===== src/rtl/pulse_ctrl_pkg.sv =====
// Shared types and default widths for the pulse_ctrl fractional pulse divider.
// Optional feature macro: PULSE_CTRL_AUTORELOAD_EN (see pulse_ctrl.sv).
package pulse_ctrl_pkg;

    localparam int DEF_ACC_W = 16;
    localparam int DEF_CNT_W = 16;

    typedef enum logic [1:0] {
        ST_IDLE = 2'd0,
        ST_RUN  = 2'd1,
        ST_DONE = 2'd2
    } state_e;

endpackage


===== src/rtl/pulse_acc.sv =====
// Phase accumulator: adds a run-time increment to the fraction each enabled cycle;
// the registered carry out of the fraction is the output pulse.
module pulse_acc
    import pulse_ctrl_pkg::*;
#(
    parameter int ACC_W = DEF_ACC_W
) (
    input  logic             i_clk,
    input  logic             i_rst_n,
    input  logic             i_clr,
    input  logic             i_en,
    input  logic [ACC_W:0]   i_incr,
    output logic             o_carry
);

    logic [ACC_W:0] acc_q;
    logic [ACC_W:0] acc_d;

    // NOTE: acc_d gets its hold value first so no path leaves it unassigned (no latch).
    always_comb begin
        acc_d = acc_q;
        if (i_clr) begin
            acc_d = '0;
        end else if (i_en) begin
            // Carry is dropped before adding, so it is high for exactly one cycle.
            acc_d = {1'b0, acc_q[ACC_W-1:0]} + i_incr;
        end
    end

    // NOTE: state registers use non-blocking assignments so every flop samples pre-edge values.
    always_ff @(posedge i_clk or negedge i_rst_n) begin
        if (!i_rst_n) begin
            acc_q <= '0;
        end else begin
            acc_q <= acc_d;
        end
    end

    assign o_carry = acc_q[ACC_W];

endmodule


===== src/rtl/pulse_ctrl.sv =====
// Run-time controller for the fractional pulse divider: config shadowing, start/stop, bursts.
// Define PULSE_CTRL_AUTORELOAD_EN to add i_auto (burst auto-reload without leaving RUN).
module pulse_ctrl
    import pulse_ctrl_pkg::*;
#(
    parameter int               ACC_W    = DEF_ACC_W,
    parameter int               CNT_W    = DEF_CNT_W,
    parameter logic [ACC_W:0]   DEF_INCR = (ACC_W+1)'(1)
) (
    input  logic               i_clk,
    input  logic               i_rst_n,
    input  logic               i_cfg_valid,
    output logic               o_cfg_ready,
    input  logic [ACC_W:0]     i_cfg_incr,
    input  logic [CNT_W-1:0]   i_cfg_count,
    input  logic               i_start,
    input  logic               i_stop,
`ifdef PULSE_CTRL_AUTORELOAD_EN
    input  logic               i_auto,
`endif
    output logic               o_pulse,
    output logic               o_busy,
    output logic               o_done,
    output logic [CNT_W-1:0]   o_remaining
);

    state_e             state_q;
    logic [ACC_W:0]     incr_q;
    logic [CNT_W-1:0]   count_q;
    logic [ACC_W:0]     shadow_incr_q;
    logic [CNT_W-1:0]   shadow_count_q;
    logic               shadow_valid_q;
    logic [CNT_W-1:0]   remaining_q;
    logic               done_q;

    logic               cfg_ready;
    logic               cfg_fire;
    logic               start_go;
    logic               stop_go;
    logic               shadow_xfer;
    logic               last_pulse;
    logic               reload;
    logic               to_done;
    logic               acc_clr;
    logic               acc_en;
    logic [ACC_W:0]     acc_incr;
    logic [CNT_W-1:0]   reload_count;
    logic               auto_en;
    logic               pulse;

`ifdef PULSE_CTRL_AUTORELOAD_EN
    assign auto_en = i_auto;
`else
    assign auto_en = 1'b0;
`endif

    // While running, a second config must wait until the shadow has been consumed.
    assign cfg_ready = (state_q != ST_RUN) || !shadow_valid_q;

    always_comb begin
        cfg_fire     = i_cfg_valid && cfg_ready;
        start_go     = (state_q == ST_IDLE) && i_start && !i_stop;
        stop_go      = (state_q == ST_RUN) && i_stop;
        shadow_xfer  = (state_q == ST_RUN) && pulse && shadow_valid_q;
        last_pulse   = (state_q == ST_RUN) && !i_stop && pulse && (remaining_q == CNT_W'(1));
        reload       = last_pulse && auto_en;
        to_done      = last_pulse && !auto_en;
        acc_clr      = start_go || stop_go || to_done || (state_q == ST_DONE);
        acc_en       = (state_q == ST_RUN);
        // The accumulation that ends a pulse cycle already uses the shadowed rate.
        acc_incr     = shadow_xfer ? shadow_incr_q : incr_q;
        reload_count = shadow_xfer ? shadow_count_q : count_q;
    end

    pulse_acc #(
        .ACC_W   (ACC_W)
    ) u_acc (
        .i_clk   (i_clk),
        .i_rst_n (i_rst_n),
        .i_clr   (acc_clr),
        .i_en    (acc_en),
        .i_incr  (acc_incr),
        .o_carry (pulse)
    );

    always_ff @(posedge i_clk or negedge i_rst_n) begin
        if (!i_rst_n) begin
            state_q        <= ST_IDLE;
            incr_q         <= DEF_INCR;
            count_q        <= '0;
            shadow_incr_q  <= '0;
            shadow_count_q <= '0;
            shadow_valid_q <= 1'b0;
            remaining_q    <= '0;
            done_q         <= 1'b0;
        end else begin
            done_q <= last_pulse;
            case (state_q)
                ST_IDLE: begin
                    if (cfg_fire) begin
                        incr_q  <= i_cfg_incr;
                        count_q <= i_cfg_count;
                    end
                    if (start_go) begin
                        state_q     <= ST_RUN;
                        remaining_q <= cfg_fire ? i_cfg_count : count_q;
                    end
                end
                ST_RUN: begin
                    if (stop_go) begin
                        state_q        <= ST_IDLE;
                        remaining_q    <= '0;
                        shadow_valid_q <= 1'b0;
                        if (cfg_fire) begin
                            incr_q  <= i_cfg_incr;
                            count_q <= i_cfg_count;
                        end else if (shadow_valid_q) begin
                            incr_q  <= shadow_incr_q;
                            count_q <= shadow_count_q;
                        end
                    end else begin
                        if (shadow_xfer) begin
                            incr_q         <= shadow_incr_q;
                            count_q        <= shadow_count_q;
                            shadow_valid_q <= 1'b0;
                        end
                        if (cfg_fire) begin
                            shadow_incr_q  <= i_cfg_incr;
                            shadow_count_q <= i_cfg_count;
                            shadow_valid_q <= 1'b1;
                        end
                        // remaining == 0 while running means continuous mode.
                        if (reload) begin
                            remaining_q <= reload_count;
                        end else if (to_done) begin
                            state_q     <= ST_DONE;
                            remaining_q <= '0;
                        end else if (pulse && (remaining_q != '0)) begin
                            remaining_q <= remaining_q - CNT_W'(1);
                        end
                    end
                end
                ST_DONE: begin
                    state_q        <= ST_IDLE;
                    shadow_valid_q <= 1'b0;
                    if (cfg_fire) begin
                        incr_q  <= i_cfg_incr;
                        count_q <= i_cfg_count;
                    end else if (shadow_valid_q) begin
                        incr_q  <= shadow_incr_q;
                        count_q <= shadow_count_q;
                    end
                end
                default: state_q <= ST_IDLE;
            endcase
        end
    end

    assign o_cfg_ready = cfg_ready;
    assign o_pulse     = pulse;
    assign o_busy      = (state_q == ST_RUN);
    assign o_done      = done_q;
    assign o_remaining = remaining_q;

endmodule


===== config.mk =====
export PLATFORM = asap7
export DESIGN_NAME = pulse_ctrl
export DESIGN_NICKNAME = d
export VERILOG_FILES = /design/src/rtl/pulse_ctrl_pkg.sv /design/src/rtl/pulse_acc.sv /design/src/rtl/pulse_ctrl.sv
export SDC_FILE = /design/constraint.sdc
export NUM_CORES = 1
export LEC_CHECK = 0
export ABC_CLOCK_PERIOD_IN_PS = 322
export BUFFER_PORTS_ARGS = -buffer_cell BUFx4_ASAP7_75t_R
export CORE_MARGIN = 1.2
export CORE_UTILIZATION = 50
export CORNER = BC
export CTS_BUF_LIST = BUFx2_ASAP7_75t_R
export DETAILED_ROUTE_END_ITERATION = 7
export PLACE_DENSITY = 0.7
export SYNTH_ARGS = -nofsm -noshare
export SYNTH_HDL_FRONTEND = slang
export SYNTH_SLANG_ARGS = --single-unit

===== constraint.sdc =====
# times in ps, capacitances in fF
create_clock -name i_clk -period 322 [get_ports i_clk]
set_input_delay 48.3 -clock i_clk [delete_from_list [all_inputs] [get_ports i_clk]]
set_output_delay 48.3 -clock i_clk [all_outputs]
set_load 10 [all_outputs]

==> results of run 1 <==
## kinds of logic after synthesis
group | Yosys count | synth area share
DFF | 103 | 0.322
adders and majority gates | 5 | 0.00542
other | 1 | 0.000361
xor gates and xnor gates | 15 | 0.0199
AOI/OAI and AO/OA | 375 | 0.363
buffers and inverters | 156 | 0.0759
and+or+nand+nor | 275 | 0.213
## cells in the mapped netlist (3+ instances only)
cell type / count
AOI22x1: 13
AOI211x1: 4
AO21x1: 137
AOI21x1: 31
INVx1: 81
OA211x2: 43
AO32x1: 17
OAI21x1: 25
OR2x2: 11
OR4x1: 12
OR3x1: 10
AND5x1: 8
OA31x2: 9
DFFASRHQNx1: 103
AOI221x1: 4
NAND3x1: 5
XNOR2x2: 13
AO221x1: 6
AO31x2: 10
AND2x2: 22
MAJx2: 5
OR5x1: 9
OA21x2: 37
AND3x1: 40
AND4x1: 17
AO22x1: 15
NAND2x1: 71
BUFx3: 4
NOR2x1: 64
OAI22x1: 3
BUFx2: 67
AO222x2: 13
NOR3x1: 5
## final cells by class
class / count / area share
Tap cell: 114 / 0.0245
Clock buffer: 9 / 0.00484
Timing Repair Buffer: 100 / 0.0740
Inverter: 83 / 0.0270
Multi-Input combinational cell: 670 / 0.539
Sequential cell: 103 / 0.288
Clock inverter: 7 / 0.00989
Tie cell: 103 / 0.0332
## metal layers
metal | part of all wire | routed length, um | global-route usage | vias to the layer above
M1 | - | - | - | 3564
M2 | 0.37 | 1070 | 0.260 | 5554
M3 | 0.52 | 1510 | 0.230 | 646
M4 | 0.10 | 296 | 0.0187 | 46
M5 | 0.013 | 37 | 0.0163 | 0
M6 | 0 | 0 | 0 | 0
M7 | 0 | 0 | 0 | -
## flip-flops by register name (all words and copies together), names as in the netlist
register / flops
incr_q: 17
shadow_incr_q: 17
u_acc.acc_q: 17
count_q: 16
o_remaining: 16
shadow_count_q: 16
state_q: 2
o_done: 1
shadow_valid_q: 1
## power by group
part / internal, mW / leakage, nW / switching [mW]
Sequential: 0.619 / 11.8 / 0.188
Clock: 0.0616 / 0.999 / 0.199
Combinational: 0.667 / 54.9 / 0.722
Total: 1.35 / 67.7 / 1.11
## layout by cell type (no fill, tap or decap), types with 13 or more instances in the layout
cell | synthesis | layout
AND2x2 | 22 | 22
AND3x1 | 40 | 39
AND4x1 | 17 | 17
AO21x1 | 137 | 137
AO222x2 | 13 | 13
AO22x1 | 15 | 15
AO32x1 | 17 | 17
AOI21x1 | 31 | 31
AOI22x1 | 13 | 13
BUFx3 | 4 | 34
BUFx4 | 0 | 57
DFFASRHQNx1 | 103 | 103
INVx1 | 81 | 81
NAND2x1 | 71 | 71
NOR2x1 | 64 | 64
OA211x2 | 43 | 43
OA21x2 | 37 | 37
OAI21x1 | 25 | 25
TIEHIx1 | 1 | 103
XNOR2x2 | 13 | 13
## worst register-to-register path: cells and delay by family, from the launching register on
kind / cells / stage delay [ps]
buffers and inverters: 1 / 22
AO/OA/AOI/OAI: 2 / 45
AND/OR/NAND/NOR: 7 / 180
flip-flops: 1 / 55
## stage by stage
step	std cells	hold slack (ps)	instance area (um^2)
finish	1189	4.86	136
global route	1189	0.553	136
CTS	1187	3.34	135
detailed placement	1171	39.2	133
global placement	1171	39.0	133
floorplan	1032	22.5	126
## final timing paths
check / from / end
min in group asynchronous: i_rst_n / incr_q[5]
setup / recovery: shadow_valid_q / u_acc.acc_q[15]
max in group asynchronous: i_rst_n / incr_q[0]
setup reg to reg: shadow_valid_q / u_acc.acc_q[15]
hold reg to reg: count_q[8] / count_q[8]
hold / removal: i_cfg_count[4] / shadow_count_q[4]
## timing repair
action,CTS,global route
hold buffers,0,1
endpoints found under the hold margin,0,1
resized for setup,1,1
setup buffers,0,1
endpoints found under the setup margin,1,2
pin swaps,0,1
==> summary.txt, run 1 <==
Power
  • PwrDens: 18,100 nW/um^2
  • Total Power: 2.46 mW
  • Max IR drop VDD: 5520 uV
  • Lkg Pwr: 67.7 nW

Clocking
  • Clock Pin Slew Worst Setup and Hold Paths: 45 ps
  • CTS tree: built
  • Max Root-Sink Buffers: 2
  • Clk Tree Root Cell: BUFx2
  • Clk sinks: 103
  • H-tree Lvls: 3
  • Total CTS buffers: 9
  • Later-pin clock latency in the skew report: 58 ps

Run status
  • Status: completed

Drt
  • Initial drt markers: 201
  • Via count: 9,810
  • Drt first pass iters: 4
  • Post-DR vias/cell: 8.25
  • Drt total wl: 2910 um
  • Remaining antenna violation count: 0
  • Avg WL per Cell: 2.45 um
  • DRC viols: 0

Critical path
  • WP data arrival: 357 ps
  • Largest stage delay, worst path: 55 ps
  • Worst endpoint required time: 364 ps
  • Worst-path cell chain: NOR2x1 > BUFx6f > AND5x1 > OR4x1 > OR5x1 > OA211x2 > OR3x1 > NAND3x1 > AND4x1 > AO221x1
  • Crit path depth: 10
  • Crit path max-delay family: simple AND/OR/NAND/NOR gates
  • Buf+Inv Stages, Crit Path: 1
  • CP Capture Type: flop
  • R2R depth: 10
  • Flop2flop setup slack: 7 ps
  • CP Class: flop to flop
  • Crit-path max FO: 22
  • Crit start category: flop
  • Max stage delay cell, worst path: DFFASRHQNx1

STA
  • Final Hold Viols: 0
  • Setup Skew: 7.59 ps
  • Final Cycle Share: 0.978
  • Setup ws final: 7.06 ps
  • Worst-margin pin slew: 211 ps
  • Setup TNS Final: 0 ps
  • Max-slew violations: 0
  • Fmax achieved: 3180 MHz
  • RSZ-0062 raised after global routing: no
  • Post-layout min period: 315 ps
  • Finish-stage setup viols: 0
  • Relative slew slack: 0.340

Synth
  • Top_reg_cell synth: DFFASRHQNx1
  • Post-synth top area cell: DFFASRHQNx1
  • Area share of the largest cell type after synthesis: 0.322
  • Post-Syn Instances: 930
  • Syn. warnings: 1
  • Async set-reset flop share out of synthesis: 1.00
  • Synth Cell Area: 121 um^2
  • Synth unique cells: 44
  • Register area share after synthesis: 0.322
  • Area contributors post-synth: DFFASRHQNx1, AO21x1, NAND2x1, NOR2x1, OA211x2
  • Syn_area_per_cell: 0.130 um^2
  • Yosys reg bits: 103

Die
  • Core area: 239 um^2
  • Die area: 323 um^2
  • # IOs: 58
  • Die X: 18.0 um
  • Die Ht: 18.0 um
  • Initial Util: 0.508
  • Row count: 57

Placement
  • Port Buffer Count: 57
  • Dpl ws: 4.59 ps
  • Gp weighted congestion: 0.584
  • Dpl hpwl: 2060 um

Finish
  • Synth-to-Final Area Change: 12.0%
  • Area of the multi-input gates: 73.0 um^2
  • Final design utilization: 0.568
  • Fillers: 1,342
  • Number of diodes: 0
  • Fin nets: 1,108
  • Share of cells above drive strength 1: 0.274
  • Seq. cell area: 39.0 um^2

Hold path
  • Hold Path Depth: 2
  • Worst hold path type: input port to flop

Global route
  • Vias in the first global route: 8,677
  • Pin count of the biggest net entering global routing: 63
  • GRT Overall Usage: 0.108
  • First-pass GRT wire length: 4550 um
  • Global route overflow: 0

Flow run
  • Max-cap check violation count: 0
No activity file was read; power rests on OpenSTA's default activity.
==> run 2, diff against run 1 <==
--- a/config.mk
+++ b/config.mk
@@ -6,7 +6,7 @@
 export NUM_CORES = 1
 export LEC_CHECK = 0
 export ABC_CLOCK_PERIOD_IN_PS = 322
-export BUFFER_PORTS_ARGS = -buffer_cell BUFx4_ASAP7_75t_R
+export BUFFER_PORTS_ARGS = -buffer_cell BUFx3_ASAP7_75t_R
 export CORE_MARGIN = 1.2
 export CORE_UTILIZATION = 50
 export CORNER = BC
==> summary.txt, run 2 (synthesis gave the netlist of run 1 again) <==
Run status
  • Status: finished, violations left
  • Failing checks: negative setup slack

Drt
  • Remaining antenna violation count: 0
  • Via count: 9,950
  • Post-DR vias/cell: 8.12
  • Initial drt markers: 249
  • Drt first pass iters: 4
  • Drt total wl: 2920 um
  • Avg WL per Cell: 2.38 um
  • DRC viols: 0

Placement
  • Port Buffer Count: 57
  • Placed Cells: 1,170
  • Dpl ws: 5.87 ps
  • Gp weighted congestion: 0.574
  • Dpl hpwl: 2040 um
  • Placement-stage cell area: 133 um^2

Power
  • PwrDens: 17,900 nW/um^2
  • Sequential power share: 0.325
  • Switching share of power: 0.450
  • Combinational power share: 0.568
  • P_sw: 1.11 mW
  • Max IR drop VDD: 5810 uV
  • Total Power: 2.47 mW
  • Int Power: 1.36 mW
  • Lkg Pwr: 70.1 nW
  • Clock Power Share: 0.106

Global route
  • Pin count of the biggest net entering global routing: 56
  • Global route overflow: 0
  • Vias in the first global route: 8,814
  • First-pass GRT wire length: 4560 um
  • GRT Overall Usage: 0.107

STA
  • Setup ws final: -0.744 ps
  • Worst-margin pin slew: 136 ps
  • Setup Skew: 9.12 ps
  • Post-layout min period: 323 ps
  • Fmax achieved: 3100 MHz
  • Final Hold Viols: 0
  • Final Cycle Share: 1.00
  • Finish-stage setup viols: 1
  • RSZ-0062 raised after global routing: yes
  • Max-slew violations: 0
  • Relative slew slack: 0.577

Finish
  • Final Non-Filler Cells: 1,226
  • Commonest non-fill, non-tap cell in the layout: AO21x1
  • Largest regs: incr_q (17), shadow_incr_q (17), u_acc.acc_q (17)
  • Share of cells above drive strength 1: 0.300
  • Final instance area: 138 um^2
  • Synth-to-Final Area Change: 13.9%
  • Most frequent cells in the layout: AO21x1, DFFASRHQNx1, TIEHIx1
  • Fin nets: 1,145
  • Number of diodes: 0

Clocking
  • Later-pin clock latency in the skew report: 59 ps
  • Clk sinks: 103
  • Max Root-Sink Buffers: 2
  • Clock Pin Slew Worst Setup and Hold Paths: 45 ps
  • CTS tree: built
  • H-tree Lvls: 3
  • Clk Tree Root Cell: BUFx2
  • Total CTS buffers: 9

Critical path
  • Worst endpoint required time: 363 ps
  • WP data arrival: 364 ps
  • Worst setup startpoint: u_acc.acc_q[16]
  • Crit start category: flop
  • CP Capture Type: flop
  • Critical R2R Launch: u_acc.acc_q[16]
  • CP Class: flop to flop
  • Crit-path max FO: 14

Die
  • Die Ht: 18.0 um
  • Core area: 239 um^2
  • # IOs: 58
  • Initial Util: 0.508
  • Row count: 57
  • Die area: 323 um^2
  • Die X: 18.0 um

Flow run
  • Max-cap check violation count: 0

Hold path
  • Worst hold path type: input port to async pin
==> run 2: cell count changes in the layout (fill, tap and decap cells not counted), moves of 3 or more <==
cell    delta
BUFx4     -56
BUFx3     +57
BUFx6f     +3
BUFx2     +32
==> run 2: layout make-up <==
class	count	area, um^2
Clock buffer	9	0.656
Clock inverter	7	1.40
Fill cell	1340	101
Inverter	83	3.66
Multi-Input combinational cell	670	73.0
Sequential cell	103	39.0
Tap cell	114	3.32
Tie cell	103	4.51
Timing Repair Buffer	137	12.3
==> run 2: worst paths after layout <==
| check | to | slack, ps | cells after the start |
|---|---|---|---|
| min in group i_clk | shadow_count_q[3] | 7 | 3 |
| worst min register to register | count_q[8] | 41 | 1 |
| max in group asynchronous | shadow_count_q[15] | 222 | 2 |
| worst max-delay path | u_acc.acc_q[15] | -0.7 | 11 |
| worst min-delay path | shadow_incr_q[6] | 5 | 1 |
| worst max register to register | u_acc.acc_q[15] | -0.7 | 11 |
==> run 2: layer usage <==
layer / wire length [um] / part of all wire / track usage / vias up
M6: 0 / 0 / 0 / 0
M5: 48 / 0.016 / 0.0159 / 0
M1: - / - / - / 3638
M4: 305 / 0.10 / 0.0227 / 48
M2: 1070 / 0.37 / 0.256 / 5635
M3: 1500 / 0.51 / 0.226 / 629
M7: 0 / 0 / 0 / -
==> run 2: power by group through the flow <==
stage	clock network (mW)	registers, mW	logic (mW)
floorplan	0	0.781	1.20
global placement	0	0.815	1.36
detailed placement	0	0.815	1.37
CTS	0.266	0.804	1.38
global route	0.280	0.818	1.46
finish	0.263	0.804	1.41
==> run 2: critical path, cell delays in order (launching register included) <==
cell         delay [ps]
DFFASRHQNx1          55
BUFx3                18
OR2x6                23
BUFx12f              18
OA31x2               16
OR4x1                30
OR5x1                29
OA211x2              29
OR3x1                27
NAND3x1              18
AND4x1               23
AO221x1              15
==> run 2: stage by stage <==
stage / hold slack, ps / util / TNS [ps]
final: 4.70 / 0.578 / -0.744
after global routing: 2.47 / 0.578 / -9.00
after CTS: 0.353 / 0.571 / 0
after detailed placement: 39.4 / 0.556 / 0
after global placement: 38.9 / 0.556 / 0
after floorplan: 22.5 / - / 0
==> run 2: what timing repair did <==
action	in CTS	in global routing
hold buffers	23	10
setup buffers	0	5
setup endpoints to repair	3	4
resized for setup	1	5
gates cloned	0	2
endpoints found under the hold margin	23	10
pin swaps	0	8
==> run 3, diff against run 2 <==
--- a/config.mk
+++ b/config.mk
@@ -10,9 +10,9 @@
 export CORE_MARGIN = 1.2
 export CORE_UTILIZATION = 50
 export CORNER = BC
-export CTS_BUF_LIST = BUFx2_ASAP7_75t_R
 export DETAILED_ROUTE_END_ITERATION = 7
 export PLACE_DENSITY = 0.7
+export SKIP_CTS_REPAIR_TIMING = 1
 export SYNTH_ARGS = -nofsm -noshare
 export SYNTH_HDL_FRONTEND = slang
 export SYNTH_SLANG_ARGS = --single-unit
==> summary.txt, run 3 (synthesis gave the netlist of run 1 again) <==
Run status
  • Status: completed

Die
  • Die area: 323 um^2
  • Die X: 18.0 um
  • Core area: 239 um^2
  • Die Ht: 18.0 um
  • Row count: 57
  • Initial Util: 0.508
  • # IOs: 58

Placement
  • Gp weighted congestion: 0.574
  • Port Buffer Count: 57
  • Dpl ws: 5.87 ps
  • Dpl hpwl: 2040 um
  • Placed Cells: 1,170

Clocking
  • Later-pin clock latency in the skew report: 55 ps
  • Clock Pin Slew Worst Setup and Hold Paths: 29 ps
  • CTS tree: built
  • H-tree Lvls: 3
  • Max Root-Sink Buffers: 2
  • Clk sinks: 103
  • Total CTS buffers: 9
  • Clk Tree Root Cell: BUFx4

STA
  • Max-slew violations: 0
  • Finish-stage setup viols: 0
  • Fmax achieved: 3170 MHz
  • Worst-margin pin slew: 141 ps
  • Setup ws final: 6.92 ps
  • Relative slew slack: 0.558
  • Final Hold Viols: 0
  • Post-layout min period: 315 ps
  • Hold Slack: 3.13 ps
  • Setup Skew: 6.33 ps
  • RSZ-0062 raised after global routing: yes
  • Final Cycle Share: 0.978

Drt
  • Routed wl M4: 294 um
  • Via count: 9,754
  • Uppermost routed layer: M5
  • Remaining antenna violation count: 0
  • Post-DR vias/cell: 8.19
  • M3 wire len: 1460 um
  • Drt total wl: 2880 um
  • DRC viols: 0
  • WL M2: 1070 um
  • Initial drt markers: 252
  • Drt first pass iters: 4
  • Avg WL per Cell: 2.42 um

Global route
  • Vias in the first global route: 8,735
  • GRT Overall Usage: 0.107
  • Global route overflow: 0
  • Pin count of the biggest net entering global routing: 56
  • First-pass GRT wire length: 4550 um

Power
  • Max IR drop VDD: 4890 uV
  • Lkg Pwr: 68.0 nW
  • PwrDens: 18,300 nW/um^2
  • Total Power: 2.47 mW

Finish
  • Largest regs: incr_q (17), shadow_incr_q (17), u_acc.acc_q (17)
  • Final design utilization: 0.567
  • Commonest non-fill, non-tap cell in the layout: AO21x1
  • Synth-to-Final Area Change: 11.7%
  • Final Non-Filler Cells: 1,191
  • Share of cells above drive strength 1: 0.275
  • Fin nets: 1,110
  • Number of diodes: 0
  • Most frequent cells in the layout: AO21x1, DFFASRHQNx1, TIEHIx1

Critical path
  • Worst-path cell chain: NOR2x1 > BUFx6f > AND5x1 > OR4x1 > OR5x1 > OA211x2 > OR3x1 > NAND3x1 > AND4x1 > AO221x1
  • Worst endpoint required time: 362 ps
  • Max stage delay cell, worst path: DFFASRHQNx1
  • WP data arrival: 355 ps
  • Crit-path max FO: 22
  • Crit start category: flop
  • CP Class: flop to flop
  • Buf+Inv Stages, Crit Path: 1
  • CP Capture Type: flop
  • Crit path max-delay family: simple AND/OR/NAND/NOR gates
  • Largest stage delay, worst path: 53 ps

Flow run
  • Max-cap check violation count: 0

Hold path
  • Worst hold path type: input port to flop
## run 3: cell types whose count changed in the layout (fill, tap and decap cells not counted), sizes merged
cell	change
BUF	-35
## run 3: worst paths after layout
kind | start | end | slack, ps | cells past startpoint
worst min register to register | count_q[8] | count_q[8] | 40 | 1
min in group asynchronous | i_rst_n | shadow_incr_q[6] | 10 | 1
worst max-delay path | shadow_valid_q | u_acc.acc_q[15] | 7 | 10
worst max register to register | shadow_valid_q | u_acc.acc_q[15] | 7 | 10
max in group asynchronous | i_rst_n | o_done | 222 | 2
worst min-delay path | i_cfg_count[8] | shadow_count_q[8] | 3 | 2
## run 3: routing by layer
layer  GRT usage  vias up
M1             -     3568
M2         0.255     5494
M3         0.227      637
M4        0.0226       55
M5        0.0162        0
M6             0        0
M7             0        -
## run 3: cell type report
class,count,area (um^2)
clock inverters,7,1.40
repair buffers,102,9.56
inverters,83,3.66
multi-input cells,670,72.8
tie cells,103,4.51
clock buffers,9,0.919
fillers,1336,103
flip-flops and latches,103,39.0
well taps,114,3.32
## run 3: stage by stage
| stage | TNS, ps | instance area, um^2 |
|---|---|---|
| finish | 0 | 135 |
| CTS | 0 | 135 |
| global placement | 0 | 133 |
| global route | -0.990 | 135 |
| detailed placement | 0 | 133 |
| floorplan | 0 | 126 |
## run 3: report_power, final
group	internal, mW	switching (mW)	total [mW]
Combinational	0.658	0.721	1.38
Clock	0.0897	0.201	0.291
Sequential	0.618	0.186	0.804
